==> src/rtl/mem_bridge_if.sv <==
// Core-side request/response and RAM-side strobe/data signals of mem_bridge.
// Request handshake: the core holds cpu_r or cpu_w high (level) with stable
// address/data/size/sign until it sees the one-cycle cpu_ready pulse, and drops
// the request in that same cycle; cpu_err qualifies cpu_ready.
interface mem_bridge_if;
  logic        cpu_r;
  logic        cpu_w;
  logic [31:0] cpu_addr;
  logic [31:0] cpu_wdata;
  logic [1:0]  cpu_size;
  logic        cpu_sign;
  logic [31:0] cpu_rdata;
  logic        cpu_ready;
  logic        cpu_err;
  logic        ram_en;
  logic [3:0]  ram_we;
  logic [29:0] ram_addr;
  logic [31:0] ram_wdata;
  logic [31:0] ram_rdata;

  // Environment side: core requests and RAM read data.
  modport master (
    output cpu_r, cpu_w, cpu_addr, cpu_wdata, cpu_size, cpu_sign, ram_rdata,
    input  cpu_rdata, cpu_ready, cpu_err, ram_en, ram_we, ram_addr, ram_wdata
  );

  // Bridge side.
  modport slave (
    input  cpu_r, cpu_w, cpu_addr, cpu_wdata, cpu_size, cpu_sign, ram_rdata,
    output cpu_rdata, cpu_ready, cpu_err, ram_en, ram_we, ram_addr, ram_wdata
  );
endinterface

==> src/rtl/mem_bridge.sv <==
// Converts byte/halfword/word CPU loads and stores into lane-masked accesses
// on a synchronous word-wide RAM with WAIT_CYCLES read latency.
module mem_bridge #(
  parameter int unsigned WAIT_CYCLES = 1
) (
  input  logic       clk,
  input  logic       rst,
  mem_bridge_if.slave bus,
  output logic [2:0] dbg_state
);

  typedef enum logic [2:0] {
    IDLE   = 3'd0,
    ACCESS = 3'd1,
    WAIT   = 3'd2,
    DONE   = 3'd3,
    ERR    = 3'd4
  } state_t;

  state_t      state;
  logic [3:0]  cnt;
  logic [1:0]  off_q;
  logic [1:0]  size_q;
  logic        sign_q;
  logic        store_q;
  logic [29:0] addr_q;
  logic [31:0] rdata_q;
  logic        en_q;
  logic [3:0]  we_q;
  logic [31:0] wdata_q;

  logic        illegal;
  logic [3:0]  we_calc;
  logic [31:0] wd_calc;
  logic [31:0] load_ext;
  logic [15:0] half_sel;
  logic [7:0]  byte_sel;

  // Alignment check and store lane/data formatting from the incoming request.
  always_comb begin
    illegal = 1'b0;
    we_calc = 4'b0000;
    wd_calc = bus.cpu_wdata;
    case (bus.cpu_size)
      2'b00: begin
        illegal = (bus.cpu_addr[1:0] != 2'b00);
        we_calc = 4'b1111;
        wd_calc = bus.cpu_wdata;
      end
      2'b01: begin
        illegal = bus.cpu_addr[0];
        we_calc = 4'b0011 << bus.cpu_addr[1:0];
        wd_calc = {2{bus.cpu_wdata[15:0]}};
      end
      2'b10: begin
        we_calc = 4'b0001 << bus.cpu_addr[1:0];
        wd_calc = {4{bus.cpu_wdata[7:0]}};
      end
      default: illegal = 1'b1;
    endcase
  end

  // Little-endian lane select and zero/sign extension of RAM read data.
  always_comb begin
    half_sel = off_q[1] ? bus.ram_rdata[31:16] : bus.ram_rdata[15:0];
    byte_sel = bus.ram_rdata[8*off_q +: 8];
    case (size_q)
      2'b01:   load_ext = {{16{sign_q & half_sel[15]}}, half_sel};
      2'b10:   load_ext = {{24{sign_q & byte_sel[7]}}, byte_sel};
      default: load_ext = bus.ram_rdata;
    endcase
  end

  // Access sequencer; RAM strobes are registered so reset drops them at once.
  always_ff @(posedge clk or negedge rst) begin
    if (!rst) begin
      state   <= IDLE;
      cnt     <= 4'd0;
      off_q   <= 2'b00;
      size_q  <= 2'b00;
      sign_q  <= 1'b0;
      store_q <= 1'b0;
      addr_q  <= 30'd0;
      rdata_q <= 32'd0;
      en_q    <= 1'b0;
      we_q    <= 4'b0000;
      wdata_q <= 32'd0;
    end else begin
      case (state)
        IDLE: begin
          if (bus.cpu_r || bus.cpu_w) begin
            addr_q  <= bus.cpu_addr[31:2];
            off_q   <= bus.cpu_addr[1:0];
            size_q  <= bus.cpu_size;
            sign_q  <= bus.cpu_sign;
            store_q <= bus.cpu_w;
            if (illegal) begin
              state <= ERR;
            end else begin
              state   <= ACCESS;
              en_q    <= 1'b1;
              we_q    <= bus.cpu_w ? we_calc : 4'b0000;
              wdata_q <= wd_calc;
            end
          end
        end
        ACCESS: begin
          en_q <= 1'b0;
          we_q <= 4'b0000;
          if (store_q) begin
            state <= DONE;
          end else begin
            state <= WAIT;
            cnt   <= 4'(WAIT_CYCLES);
          end
        end
        WAIT: begin
          if (cnt == 4'd1) begin
            rdata_q <= load_ext;
            cnt     <= 4'd0;
            state   <= DONE;
          end else begin
            cnt <= cnt - 4'd1;
          end
        end
        DONE:    state <= IDLE;
        ERR:     state <= IDLE;
        default: state <= IDLE;
      endcase
    end
  end

  assign bus.cpu_rdata = rdata_q;
  assign bus.cpu_ready = (state == DONE) || (state == ERR);
  assign bus.cpu_err   = (state == ERR);
  assign bus.ram_en    = en_q;
  assign bus.ram_we    = we_q;
  assign bus.ram_addr  = addr_q;
  assign bus.ram_wdata = wdata_q;
  assign dbg_state     = state;

endmodule
==> src/flat_wrapper.sv <==
// flat-port wrapper written by rule: the top's interface ports become plain ports
module mem_bridge_flat 
#(
  parameter int unsigned WAIT_CYCLES = 1
)
  (clk, rst, dbg_state, bus_cpu_r, bus_cpu_w, bus_cpu_addr, bus_cpu_wdata, bus_cpu_size, bus_cpu_sign, bus_ram_rdata, bus_cpu_rdata, bus_cpu_ready, bus_cpu_err, bus_ram_en, bus_ram_we, bus_ram_addr, bus_ram_wdata);
  mem_bridge_if bus_i ();
  input  logic clk;
  input  logic rst;
  output logic [2:0] dbg_state;
  input wire logic [$bits(bus_i.cpu_r)-1:0] bus_cpu_r;
  input wire logic [$bits(bus_i.cpu_w)-1:0] bus_cpu_w;
  input wire logic [$bits(bus_i.cpu_addr)-1:0] bus_cpu_addr;
  input wire logic [$bits(bus_i.cpu_wdata)-1:0] bus_cpu_wdata;
  input wire logic [$bits(bus_i.cpu_size)-1:0] bus_cpu_size;
  input wire logic [$bits(bus_i.cpu_sign)-1:0] bus_cpu_sign;
  input wire logic [$bits(bus_i.ram_rdata)-1:0] bus_ram_rdata;
  output wire logic [$bits(bus_i.cpu_rdata)-1:0] bus_cpu_rdata;
  output wire logic [$bits(bus_i.cpu_ready)-1:0] bus_cpu_ready;
  output wire logic [$bits(bus_i.cpu_err)-1:0] bus_cpu_err;
  output wire logic [$bits(bus_i.ram_en)-1:0] bus_ram_en;
  output wire logic [$bits(bus_i.ram_we)-1:0] bus_ram_we;
  output wire logic [$bits(bus_i.ram_addr)-1:0] bus_ram_addr;
  output wire logic [$bits(bus_i.ram_wdata)-1:0] bus_ram_wdata;
  assign bus_i.cpu_r = bus_cpu_r;
  assign bus_i.cpu_w = bus_cpu_w;
  assign bus_i.cpu_addr = bus_cpu_addr;
  assign bus_i.cpu_wdata = bus_cpu_wdata;
  assign bus_i.cpu_size = bus_cpu_size;
  assign bus_i.cpu_sign = bus_cpu_sign;
  assign bus_i.ram_rdata = bus_ram_rdata;
  assign bus_cpu_rdata = bus_i.cpu_rdata;
  assign bus_cpu_ready = bus_i.cpu_ready;
  assign bus_cpu_err = bus_i.cpu_err;
  assign bus_ram_en = bus_i.ram_en;
  assign bus_ram_we = bus_i.ram_we;
  assign bus_ram_addr = bus_i.ram_addr;
  assign bus_ram_wdata = bus_i.ram_wdata;
  mem_bridge #(.WAIT_CYCLES(WAIT_CYCLES)) u_core (.clk(clk), .rst(rst), .bus(bus_i), .dbg_state(dbg_state));
endmodule
==> config.mk <==
export PLATFORM = asap7
export DESIGN_NAME = mem_bridge_flat
export DESIGN_NICKNAME = d
export VERILOG_FILES = /design/src/rtl/mem_bridge_if.sv /design/src/rtl/mem_bridge.sv /design/src/flat_wrapper.sv
export SDC_FILE = /design/constraint.sdc
export NUM_CORES = 1
export LEC_CHECK = 0
export ABC_AREA = 0
export ABC_CLOCK_PERIOD_IN_PS = 617
export BUFFER_PORTS_ARGS = -buffer_cell BUFx2_ASAP7_75t_R
export CORE_ASPECT_RATIO = 1.75
export CORE_MARGIN = 1
export CORE_UTILIZATION = 31
export CORNER = BC
export DETAILED_ROUTE_END_ITERATION = 7
export GPL_TIMING_DRIVEN = 0
export SLEW_MARGIN = 10
export SYNTH_ARGS = -nofsm -noshare
export SYNTH_HDL_FRONTEND = slang
export SYNTH_SLANG_ARGS = --single-unit
==> constraint.sdc <==
# times in ps, capacitances in fF
create_clock -name clk -period 617 [get_ports clk]
set_input_delay 61.7 -clock clk [delete_from_list [all_inputs] [get_ports clk]]
set_output_delay 61.7 -clock clk [all_outputs]
set_load 1 [all_outputs]
# ---- After elaboration in Yosys (flattened, before gate mapping)
# Cells that the tools add are included.
dict set report totals {
  regBits 112
  latch_bits 0
  mem_bits_rw 0
  rom_bits 0
  in_bits 103
  out_inout_bits 104
  word_cells 64
  mem_count 0
}
dict set report classes {
  n_addsub 1
  multipliers 0
  div 0
  magnitude_cmp 0
  eq_ne 13
  n_shift 3
  n_mux 20
  n_bitwise 3
  n_reduce_logical 13
}
# op n
set ops {}
lappend ops {{case mux 32 bit (2 select lines)} 2}
lappend ops {{variable part select 32 x 6 -> 8 bit} 1}
lappend ops {{two-way mux 4 bit} 5}
lappend ops {{two-way mux 16 bit} 1}
lappend ops {{case mux 4 bit (2 select lines)} 2}
lappend ops {{case mux 4 bit (3 select lines)} 1}
lappend ops {{two-way mux 3 bit} 3}
lappend ops {{case mux 3 bit (3 select lines)} 1}
lappend ops {{AND reduction 2 bit} 4}
lappend ops {{equality test 3 x 2 -> 1 bit, second input constant} 2}
lappend ops {{AND reduction 3 bit} 2}
lappend ops {{nonzero test 2 bit} 3}
lappend ops {{equality test 2 x 1 -> 1 bit, second input constant} 2}
lappend ops {{equality test 2 bit, second input constant} 2}
lappend ops {{equality test 4 x 1 -> 1 bit, second input constant} 1}
lappend ops {{inequality test 2 x 1 -> 1 bit, second input constant} 2}
lappend ops {{inequality test 2 bit, second input constant} 2}
lappend ops {{left shift 1 x 2 -> 4 bit, first input constant} 1}
lappend ops {{left shift 2 x 2 -> 4 bit, first input constant} 1}
lappend ops {{subtractor 4 x 1 -> 4 bit, second input constant} 1}
lappend ops {{equality test 3 x 1 -> 1 bit, second input constant} 1}
lappend ops {{equality test 3 bit, second input constant} 1}
lappend ops {{logical NOT 3 bit} 1}
lappend ops {{two-way mux 1 bit} 3}
lappend ops {{other kinds (6)} 8}

# ---- Depth between registers and ports, before layout
# Gate-level depths: netlist of run 1.
dict set report depth {
  ltp_word 6
  mapped_depth 9
  ltp_nobuf 5
}

# ---- Worst setup path after synthesis of run 1
# Ideal clock, no wire load.
dict set report synth_timing {
  path_type {input port to flip-flop}
  from {in bus_cpu_size[1]}
  to {reg u_core.wdata_q[15], in the netlist u_core.bus.ram_wdata[15]}
  setup_time_ps 14.7
  arrival_time_ps 202.4
  required_ps 602.3
  setup_slack_ps 400.0
  stages 8
  n_path_buf 3
  path_cell_list {BUFx3 OR2x2 AO21x1 AO21x1 BUFx3 BUFx3 NAND2x1 OA21x2}
}
dict set report synth_between {
  elab_chain_len 4
  word_cells_on_any_way 7
  cone_classes {eq/ne: 2; mux: 2; bitwise: 1; reduce/logical: 2}
}
# item line
set synth_lines {}
lappend synth_lines {{from (decl)} flat_wrapper.sv:15} ;# input wire logic [$bits(bus_i.cpu_size)-1:0] bus_cpu_size;
lappend synth_lines {{equality test 2 bit (tied with other cells)} mem_bridge.sv:44} ;# case (bus.cpu_size)
lappend synth_lines {{case mux 1 bit (3 select lines)} mem_bridge.sv:44}
lappend synth_lines {{inverter 1 bit (no line)} -}
lappend synth_lines {{AND reduction 3 bit (no line)} -}
lappend synth_lines {{to (signal assigned)} mem_bridge.sv:103} ;# wdata_q <= wd_calc;
lappend synth_lines {{to (decl)} mem_bridge.sv:30} ;# logic [31:0] wdata_q;
# Parallel ways exist; a longest one is shown, timed or not.
# A chain may end at the register's enable or synchronous reset.

# ---- Final worst setup path of run 1
dict set report layout_timing {
  from {reg u_core.state[2], in the netlist u_core.dbg_state[2]}
  to {out bus_cpu_ready}
}
dict set report layout_between {
  elab_chain_len 2
  word_cells_on_any_way 3
  cone_classes {eq/ne: 2; reduce/logical: 1}
}
# item line
set layout_lines {}
lappend layout_lines {{from (decl)} mem_bridge.sv:20} ;# state_t state;
lappend layout_lines {{from (signal assigned)} mem_bridge.sv:77} ;# state <= IDLE;
lappend layout_lines {{from (signal assigned)} mem_bridge.sv:98} ;# state <= ERR;
lappend layout_lines {{from (signal assigned)} mem_bridge.sv:100} ;# state <= ACCESS;
lappend layout_lines {{equality test 3 x 2 -> 1 bit or equality test 3 bit (tied branches)} mem_bridge.sv:134} ;# assign bus.cpu_ready = (state == DONE) || (state == ERR);
lappend layout_lines {{logical OR 1 bit *} mem_bridge.sv:134}
lappend layout_lines {{to (decl)} flat_wrapper.sv:19} ;# output wire logic [$bits(bus_i.cpu_ready)-1:0] bus_cpu_ready;
# Mark *: on every way between the ends. The rest lies on a longest branch, timed or not.

==> results.cfg, run 1 <==
[final_layout]
final_util_pct = 41.0
diodes = 0
mostFrequentLayoutCells = BUFx2, INVx1, DFFASRHQNx1, TIEHIx1, AO21x1
layout.nets = 1098
layout-drive-gt1-share_pct = 42.0
syn_to_final_growth_pct = 30.6
final_common_cell = BUFx2

[clock_tree]
cts_tree = done
numCtsBuffers = 9
insertion_delay_ps = 44
cts_setup_buffers = 0
ctsResizeCount = 0
postCtsHoldBufs = 0
clockRootBuffer = BUFx8
clk_pin_slew_worst_paths_ps = 16
cts_buffer_depth = 2
cts_sinks = 112
ctsHtreeMaxLevel = 3

[floorplanning]
die_h_um = 24.7
die_area_um2 = 368
core-area_um2 = 289
start_util_pct = 31.4
io_pins = 207
placementRows = 83
die_w_um = 14.9

[yosys]
ys_seq_area_share_pct = 46.7
ys.warnings.count = 1
yosys_register_bits = 112
synth_top_area_share_pct = 46.7
synth_area_leader_cell = DFFASRHQNx1
synth_cell_types = 39
async_flop_share_pct = 100
syn_area_um2 = 90.9
synth_cells = 666
syn_avg_cell_area_um2 = 0.137
synth_ff_type = DFFASRHQNx1
yosys-top-cells-area = DFFASRHQNx1, AO21x1, AND2x2

[sta]
period_share_pct = 37.6
relSlewSlack_pct = 69.5
rsz0062_at_grt = false
tightest_slew_ps = 97.6
skew_ps = 2.14
slew_viol_final = 0
min_period_ps = 232
setup_violations = 0
fin_tns_setup_ps = 0
hold_viol_final = 0
fmax_ghz = 4.31

[critical_path]
worstPathMaxFanout = 5
cp_slowest_stage_delay_ps = 55
critPathKind = register to output pin
endpoint_kind = output pin
cp-start-kind = register
r2r_cells = 7
critPathSlowestCell = DFFASRHQNx1
cp_cell_sequence = INVx1 -> AND3x1 -> OR2x2 -> BUFx2
cp_data_arrival_time_ps = 170
cp_data_required_time_ps = 555

[route]
wire_per_inst_um = 2.14
num_vias = 7175
dr.pass1.iters = 4
drtIter0Drc = 199
wl_um = 2500
drtAntennaViolNets = 0
via_per_inst = 6.15
route.detailed.drc = 0

[power_and_ir_drop]
ir_drop_v = 0.00345
combPwrFrac_pct = 53.6
powerDensity_nw_per_um2 = 13100
p_switching_mw = 0.565
p_leak_nw = 58.8
internal_power_mw = 0.987
clockPowerShare_pct = 12.4
swShare_pct = 36.4
seq_power_share_pct = 34.0

[global_route]
grt_max_degree = 47
grt_usage_pct = 8.20
overflow = 0
grt_pass1_wl_um = 3740
grt_pass1_vias = 6703

[run_status]
status = finished clean

[placement]
hpwlAfterDp_um = 2040
port_buffers = 205
gp_congestion = 0.551

[flow_run]
cap_violations = 0

[hold_path]
min_path_type = input port to async pin
-- synthesized netlist by cell type, types with 10 or more instances --
cell,count
OR3x2,10
AND3x1,34
INVx1,117
BUFx2,28
AO22x1,13
AND2x2,75
AO21x1,96
OA21x2,38
NAND2x1,39
DFFASRHQNx1,112
AOI22x1,15
-- path summary, 6_finish.rpt --
check	startpoint	end	slack, ps
setup / recovery	u_core.dbg_state[2]	bus_cpu_ready	385
hold / removal	rst	u_core.bus.ram_addr[19]	23
setup reg to reg	u_core.dbg_state[1]	u_core.bus.ram_wdata[15]	392
hold reg to reg	u_core.bus.cpu_rdata[11]	u_core.bus.cpu_rdata[11]	39
max in group asynchronous	rst	u_core.bus.ram_wdata[1]	523
min in group clk	bus_ram_rdata[13]	u_core.bus.cpu_rdata[13]	34
-- flip-flops by register name (all words and copies together) (netlist names) --
signal                count
u_core.sign_q             1
u_core.off_q              2
u_core.bus.ram_addr      30
u_core.cnt                4
u_core.bus.ram_we         4
u_core.bus.cpu_rdata     32
u_core.bus.ram_wdata     32
u_core.dbg_state          3
u_core.size_q             2
u_core.bus.ram_en         1
u_core.store_q            1
-- power groups by stage --
stage	Sequential [mW]	Combinational, mW	Clock (mW)
2_1_floorplan	0.527	0.604	0
3_3_place_gp	0.536	0.834	0
3_5_place_dp	0.535	0.838	0
4_1_cts	0.529	0.842	0.196
5_1_grt	0.535	0.877	0.204
6_report	0.528	0.831	0.193
-- stage by stage --
step	std cells	total power [mW]	hold WS, ps	instance area, um2	worst slack (ps)
after floorplan	777	1.13	37.3	95.8	400
after global placement	1148	1.37	38.6	116	385
after detailed placement	1150	1.37	38.9	116	385
after CTS	1166	1.57	21.2	119	381
after global routing	1166	1.62	21.3	119	376
final	1166	1.55	22.8	119	385
-- critical path: cells and delay by family (launching register included) --
| kind | cells | cell delay, ps |
|---|---|---|
| buffers and inverters | 2 | 32 |
| AND/OR/NAND/NOR | 2 | 39 |
| flip-flops | 1 | 55 |
-- routing by layer --
metal,GRT usage (%),wire (um)
M3,17.6,1290
M6,0,0
M7,0,0
M2,15.3,835
M4,3.32,220
M5,3.83,153
-- cell families (layout without fill, tap and decap cells) --
group           after synthesis  count (layout)  synth area share [%]
compound gates              201             201                  24.0
xor+xnor                      6               6                  1.06
fa+ha+maj                     1               1                 0.144
buf+inv                     160             383                  9.73
flops                       112             112                  46.7
other cells                   1             112                0.0481
simple gates                185             185                  18.3
-- layout make-up --
class                      instances  area [um2]
fill                            1542         171
tap                              166        4.84
sequential                       112        42.5
clock buffer                      13        2.23
multi-input combinational        393        39.6
inverter                         120        5.32
timing repair buffer             207        15.6
clock inverter                     3       0.262
buffer                            40        3.53
tie                              112        4.90
No activity file was read; power rests on OpenSTA's default activity.
==> run 2, diff against run 1 <==
--- a/config.mk
+++ b/config.mk
@@ -6,7 +6,7 @@
 export NUM_CORES = 1
 export LEC_CHECK = 0
 export ABC_AREA = 0
-export ABC_CLOCK_PERIOD_IN_PS = 617
+export ABC_CLOCK_PERIOD_IN_PS = 230
 export BUFFER_PORTS_ARGS = -buffer_cell BUFx2_ASAP7_75t_R
 export CORE_ASPECT_RATIO = 1.75
 export CORE_MARGIN = 1
==> constraint.sdc (replaced) <==
# times in ps, capacitances in fF
create_clock -name clk -period 230 [get_ports clk]
set_input_delay 23 -clock clk [delete_from_list [all_inputs] [get_ports clk]]
set_output_delay 23 -clock clk [all_outputs]
set_load 1 [all_outputs]
==> run 2 against run 1 <==
Net effect: non-clock buffer count grew 51; global-route usage grew 0.086 points; cell area grew 3.2%; largest power group unchanged.
==> results.cfg, run 2 (synthesis gave the netlist of run 1 again) <==
[floorplanning]
core-area_um2 = 289
io_pins = 207
die_area_um2 = 368
die_h_um = 24.7
placementRows = 83
die_w_um = 14.9
start_util_pct = 31.4

[critical_path]
r2r_cells = 7
cp_data_required_time_ps = 260
cp-start-kind = register
cp_data_arrival_time_ps = 251
rrSetupSlack_ps = 9
r2r-end = u_core.bus.ram_wdata[15]
critPathKind = register to register
worstPathMaxFanout = 10
endpoint_kind = register
rr_startpoint = u_core.dbg_state[1]

[route]
drtAntennaViolNets = 0
num_vias = 7403
drtIter0Drc = 169
dr.pass1.iters = 4
wl_um = 2520
via_per_inst = 6.08
routed-wl-m3_um = 1340
route.detailed.drc = 0
route.m4.wl_um = 207
m2Wirelength_um = 852
wire_per_inst_um = 2.07

[placement]
port_buffers = 205
place_area_um2 = 116
hpwlAfterDp_um = 2040
gp_congestion = 0.551
place_inst = 1150

[sta]
relSlewSlack_pct = 68.9
fin_tns_setup_ps = 0
slew_viol_final = 0
fmax_ghz = 4.53
skew_ps = 2.23
min_period_ps = 221
hold_viol_final = 0
rsz0062_at_grt = false
setup_violations = 0
period_share_pct = 96.1
holdWs_ps = 3.95
tightest_slew_ps = 99.6

[final_layout]
diodes = 0
layout.nets = 1149
layout-drive-gt1-share_pct = 44.8
final_common_cell = BUFx2
mostFrequentLayoutCells = BUFx2, INVx1, DFFASRHQNx1, TIEHIx1, AO21x1
n_fill_cell = 1527
final_cell_area_um2 = 122
fin_cells = 1217
syn_to_final_growth_pct = 34.7

[clock_tree]
ctsResizeCount = 0
numCtsBuffers = 9
clk_pin_slew_worst_paths_ps = 16
clockRootBuffer = BUFx8
cts_buffer_depth = 2
cts_sinks = 112
ctsHtreeMaxLevel = 3
cts_tree = done
insertion_delay_ps = 44

[power_and_ir_drop]
internal_power_mw = 2.67
combPwrFrac_pct = 54.0
powerDensity_nw_per_um2 = 34200
design_power_total_mw = 4.19
ir_drop_v = 0.00937
seq_power_share_pct = 33.7
clockPowerShare_pct = 12.3
p_leak_nw = 61.1
swShare_pct = 36.4
p_switching_mw = 1.52

[global_route]
overflow = 0
grt_pass1_wl_um = 3790
grt_pass1_vias = 6985
grt_usage_pct = 8.28
grt_max_degree = 47

[hold_path]
hold_depth = 3
min_path_type = input port to register
min_from = bus_cpu_addr[8]
min_delay_worst_endpoint = u_core.bus.ram_addr[6]

[flow_run]
cap_violations = 0

[run_status]
status = finished clean
-- run 2: worst max-delay path by stage --
| stage | to | cells past startpoint | startpoint | slack, ps |
|---|---|---|---|---|
| floorplan | u_core.bus.ram_wdata[15] | 7 | u_core.dbg_state[1] | 29 |
| global placement | u_core.bus.ram_wdata[19] | 7 | u_core.dbg_state[2] | 6 |
| detailed placement | u_core.bus.ram_wdata[19] | 7 | u_core.dbg_state[1] | 6 |
| CTS | u_core.bus.ram_wdata[15] | 7 | u_core.dbg_state[1] | 3 |
| global route | u_core.bus.ram_wdata[15] | 7 | u_core.dbg_state[0] | 1 |
| finish | u_core.bus.ram_wdata[15] | 7 | u_core.dbg_state[1] | 9 |
-- run 2: timing repair --
| action | in CTS | in global routing |
|---|---|---|
| setup endpoints to repair | 0 | 15 |
| setup buffers | 0 | 2 |
| hold endpoints to repair | 74 | 0 |
| hold buffers | 49 | 0 |
-- run 2: critical path: stages (launching register included) --
cell         delay, ps
DFFASRHQNx1         52
AND3x4              26
OAI21x1             26
AO21x1              25
BUFx3               22
BUFx3               25
NAND2x1             11
OA21x2              16
-- run 2: per-layer routing --
| metal | vias to the layer above | share of wire, % | global-route usage, % |
|---|---|---|---|
| M1 | 2821 | - | - |
| M2 | 4030 | 34 | 15.7 |
| M3 | 441 | 53 | 18.3 |
| M4 | 111 | 8.2 | 2.99 |
| M5 | 0 | 4.8 | 3.28 |
| M6 | 0 | 0 | 0 |
| M7 | - | 0 | 0 |
-- run 2: per-stage QoR --
step	utilization, %	worst slack [ps]
2_1_floorplan	-	28.6
3_3_place_gp	40.0	6.00
3_5_place_dp	40.2	5.68
4_1_cts	42.3	2.82
5_1_grt	42.3	1.08
6_report	42.3	9.02
-- run 2: final cells by class --
class	count	area, um2	area share [%]
Tie cell	112	4.90	4.00
Buffer	40	3.53	2.88
Multi-Input combinational cell	393	39.6	32.3
Tap cell	166	4.84	3.95
Clock inverter	3	0.262	0.214
Timing Repair Buffer	258	19.3	15.8
Sequential cell	112	42.5	34.7
Inverter	120	5.32	4.35
Clock buffer	13	2.23	1.82
-- run 2: power groups by stage --
stage / combinational (mW) / sequential, mW / clock (mW)
floorplan: 1.62 / 1.41 / 0
CTS: 2.28 / 1.42 / 0.526
global route: 2.38 / 1.43 / 0.546
global placement: 2.24 / 1.44 / 0
finish: 2.26 / 1.41 / 0.517
detailed placement: 2.25 / 1.44 / 0
==> run 3, diff against run 2 <==
--- a/config.mk
+++ b/config.mk
@@ -5,7 +5,7 @@
 export SDC_FILE = /design/constraint.sdc
 export NUM_CORES = 1
 export LEC_CHECK = 0
-export ABC_AREA = 0
+export ABC_AREA = 1
 export ABC_CLOCK_PERIOD_IN_PS = 230
 export BUFFER_PORTS_ARGS = -buffer_cell BUFx2_ASAP7_75t_R
 export CORE_ASPECT_RATIO = 1.75
@@ -14,6 +14,7 @@
 export CORNER = BC
 export DETAILED_ROUTE_END_ITERATION = 7
 export GPL_TIMING_DRIVEN = 0
+export PLACE_DENSITY_LB_ADDON = 0.1
 export SLEW_MARGIN = 10
 export SYNTH_ARGS = -nofsm -noshare
 export SYNTH_HDL_FRONTEND = slang
==> run 3 against run 2 <==
Net effect: area after synthesis up 6.1%; utilization about the same; sequential power up 7%; die area up 5.4%; register-to-register slack improved by 13 ps; setup slack improved by 13 ps; largest power group unchanged.
==> results.cfg, run 3 <==
[critical_path]
cp_cell_sequence = NAND3x2 -> INVx1 -> NAND2x1 -> NOR2x2 -> BUFx12f -> BUFx12f -> NOR2x1 -> AO21x2
cpMostUsedCell = BUFx12f
critPathKind = register to register
critPathBufInv = 3
critPathSlowestCell = DFFASRHQNx1
worstPathMaxFanout = 10
cp_top_family = simple AND/OR/NAND/NOR gates
cp-start-kind = register
endpoint_kind = register
cp_data_arrival_time_ps = 241
cp_data_required_time_ps = 264
cp_slowest_stage_delay_ps = 62

[route]
wire_per_inst_um = 1.91
routed-wl-m3_um = 1340
via_per_inst = 5.53
drtAntennaViolNets = 0
drtIter0Drc = 144
m2Wirelength_um = 873
num_vias = 7340
route.m4.wl_um = 223
route.detailed.drc = 0
wl_um = 2530
dr.pass1.iters = 4

[sta]
skew_ps = 3.06
min_period_ps = 208
slew_viol_final = 0
rsz0062_at_grt = false
hold_viol_final = 0
setup_violations = 0
relSlewSlack_pct = 67.7
period_share_pct = 90.3
tightest_slew_ps = 103
fmax_ghz = 4.81
fin_tns_setup_ps = 0

[yosys]
synth.most_common_cell = INVx1
syn_area_um2 = 96.5
synth_top_area_share_pct = 44.0
synth_cell_types = 32
synth_cells = 737
yosys_register_bits = 112
yosys-top-cells-area = DFFASRHQNx1, NOR2x1, AO21x1
synth_ff_type = DFFASRHQNx1
async_flop_share_pct = 100
synth_area_leader_cell = DFFASRHQNx1
ys.warnings.count = 1
synth_common_cells = INVx1, NOR2x1, DFFASRHQNx1
syn_avg_cell_area_um2 = 0.131
ys_seq_area_share_pct = 44.0

[power_and_ir_drop]
swShare_pct = 41.0
powerDensity_nw_per_um2 = 34800
p_switching_mw = 1.87
internal_power_mw = 2.68
seq_power_share_pct = 33.2
clockPowerShare_pct = 11.3
p_leak_nw = 63.9
combPwrFrac_pct = 55.5
ir_drop_v = 0.00651

[floorplanning]
core-area_um2 = 308
io_pins = 207
die_h_um = 25.3
die_area_um2 = 389
start_util_pct = 31.3
die_w_um = 15.3
placementRows = 86

[clock_tree]
cts_tree = done
clk_pin_slew_worst_paths_ps = 17
cts_sinks = 112
ctsHtreeMaxLevel = 3
cts_setup_buffers = 0
insertion_delay_ps = 45
cts_buffer_depth = 2
numCtsBuffers = 9
clockRootBuffer = BUFx8

[run_status]
status = finished clean

[final_layout]
layout-drive-gt1-share_pct = 36.9
mostFrequentLayoutCells = BUFx2, INVx1, NOR2x1
n_fill_cell = 1734
layout.nets = 1254
fin_cells = 1328
final_common_cell = BUFx2
final_cell_area_um2 = 131
final_util_pct = 42.4
syn_to_final_growth_pct = 35.5
diodes = 0

[global_route]
grt_use_m4_pct = 3.73
grtUsagem2_pct = 15.5
grt_pass1_vias = 7271
gr-usage-m3_pct = 17.8
grt_max_degree = 45
overflow = 0
grt_usage_pct = 8.18
busiest_layer = M3
grt_pass1_wl_um = 3870

[placement]
place_area_um2 = 122
port_buffers = 205
hpwlAfterDp_um = 2040
gp_congestion = 0.553
place_inst = 1227

[hold_path]
min_path_type = input port to register

[flow_run]
cap_violations = 0
-- run 3: cell types whose count changed in the layout (fill, tap and decap cells not counted), moves of 11 or more --
cell | before | now
OAI21x1 | 2 | 24
AO21x1 | 96 | 74
OA21x2 | 38 | 1
INVx1 | 117 | 137
AO22x1 | 13 | 0
AOI21x1 | 3 | 51
AND2x2 | 75 | 47
AOI22x1 | 15 | 0
NOR2x1 | 8 | 118
NAND2x1 | 39 | 62
BUFx2 | 282 | 308
AND3x1 | 34 | 23
-- run 3: routing by layer --
metal | part of all wire, % | vias to the layer above
M4 | 8.8 | 93
M7 | 0 | -
M2 | 34 | 3953
M1 | - | 2967
M3 | 53 | 327
M6 | 0 | 0
M5 | 3.9 | 0
-- run 3: what timing repair did --
action                    in CTS  in global routing
hold buffers                  83                  2
hold endpoints to repair      77                  2
gates resized for setup        0                  0
-- run 3: worst reg2reg max path: stages (launching register included) --
cell and delay, ps:
DFFASRHQNx1 62, NAND3x2 26, INVx1 17, NAND2x1 18, NOR2x2 14, BUFx12f 20, BUFx12f 17, NOR2x1 10
AO21x2 13
-- run 3: final timing paths --
check                               startpoint                       end  slack, ps  cells after the start
min in group asynchronous                  rst  u_core.bus.cpu_rdata[12]          8                      4
hold reg to reg                  u_core.cnt[3]             u_core.cnt[3]         43                      1
hold / removal                bus_cpu_wdata[9]   u_core.bus.ram_wdata[9]          3                      4
setup reg to reg           u_core.dbg_state[0]  u_core.bus.ram_wdata[21]         22                      8
setup / recovery           u_core.dbg_state[0]  u_core.bus.ram_wdata[21]         22                      8
max in group asynchronous                  rst    u_core.bus.ram_addr[0]        161                      5
-- run 3: power by group through the flow --
stage / registers (mW) / clock network (mW) / logic [mW]
detailed placement: 1.53 / 0 / 2.53
CTS: 1.52 / 0.524 / 2.57
global route: 1.54 / 0.545 / 2.68
global placement: 1.54 / 0 / 2.52
floorplan: 1.50 / 0 / 1.88
finish: 1.51 / 0.513 / 2.53
-- run 3: logic make-up (layout without fill, tap and decap cells) --
group | after synthesis | count (layout) | synth area share, %
adders and majority gates | 1 | 1 | 0.136
xor gates and xnor gates | 2 | 2 | 0.332
buffers and inverters | 179 | 487 | 10.8
DFF | 112 | 112 | 44.0
and+or+nand+nor | 271 | 271 | 25.7
AOI/OAI and AO/OA | 171 | 171 | 19.0
other | 1 | 112 | 0.0453
-- run 3: stage by stage --
step                worst slack, ps  power (mW)  hold slack [ps]
finish                         22.3        4.55             2.65
global route                   11.7        4.76            0.298
CTS                            22.3        4.61            0.211
detailed placement             23.7        4.07             34.0
global placement               24.4        4.06             37.8
floorplan                      34.9        3.38             6.10
-- run 3: area by class of cell --
cell class	count	area (um2)	area share, %
Tie cell	112	4.90	3.75
Multi-Input combinational cell	445	43.5	33.3
Buffer	37	4.10	3.13
Sequential cell	112	42.5	32.5
Clock buffer	12	1.95	1.49
Tap cell	172	5.02	3.84
Timing Repair Buffer	292	21.8	16.7
Clock inverter	4	0.627	0.480
Inverter	142	6.34	4.85
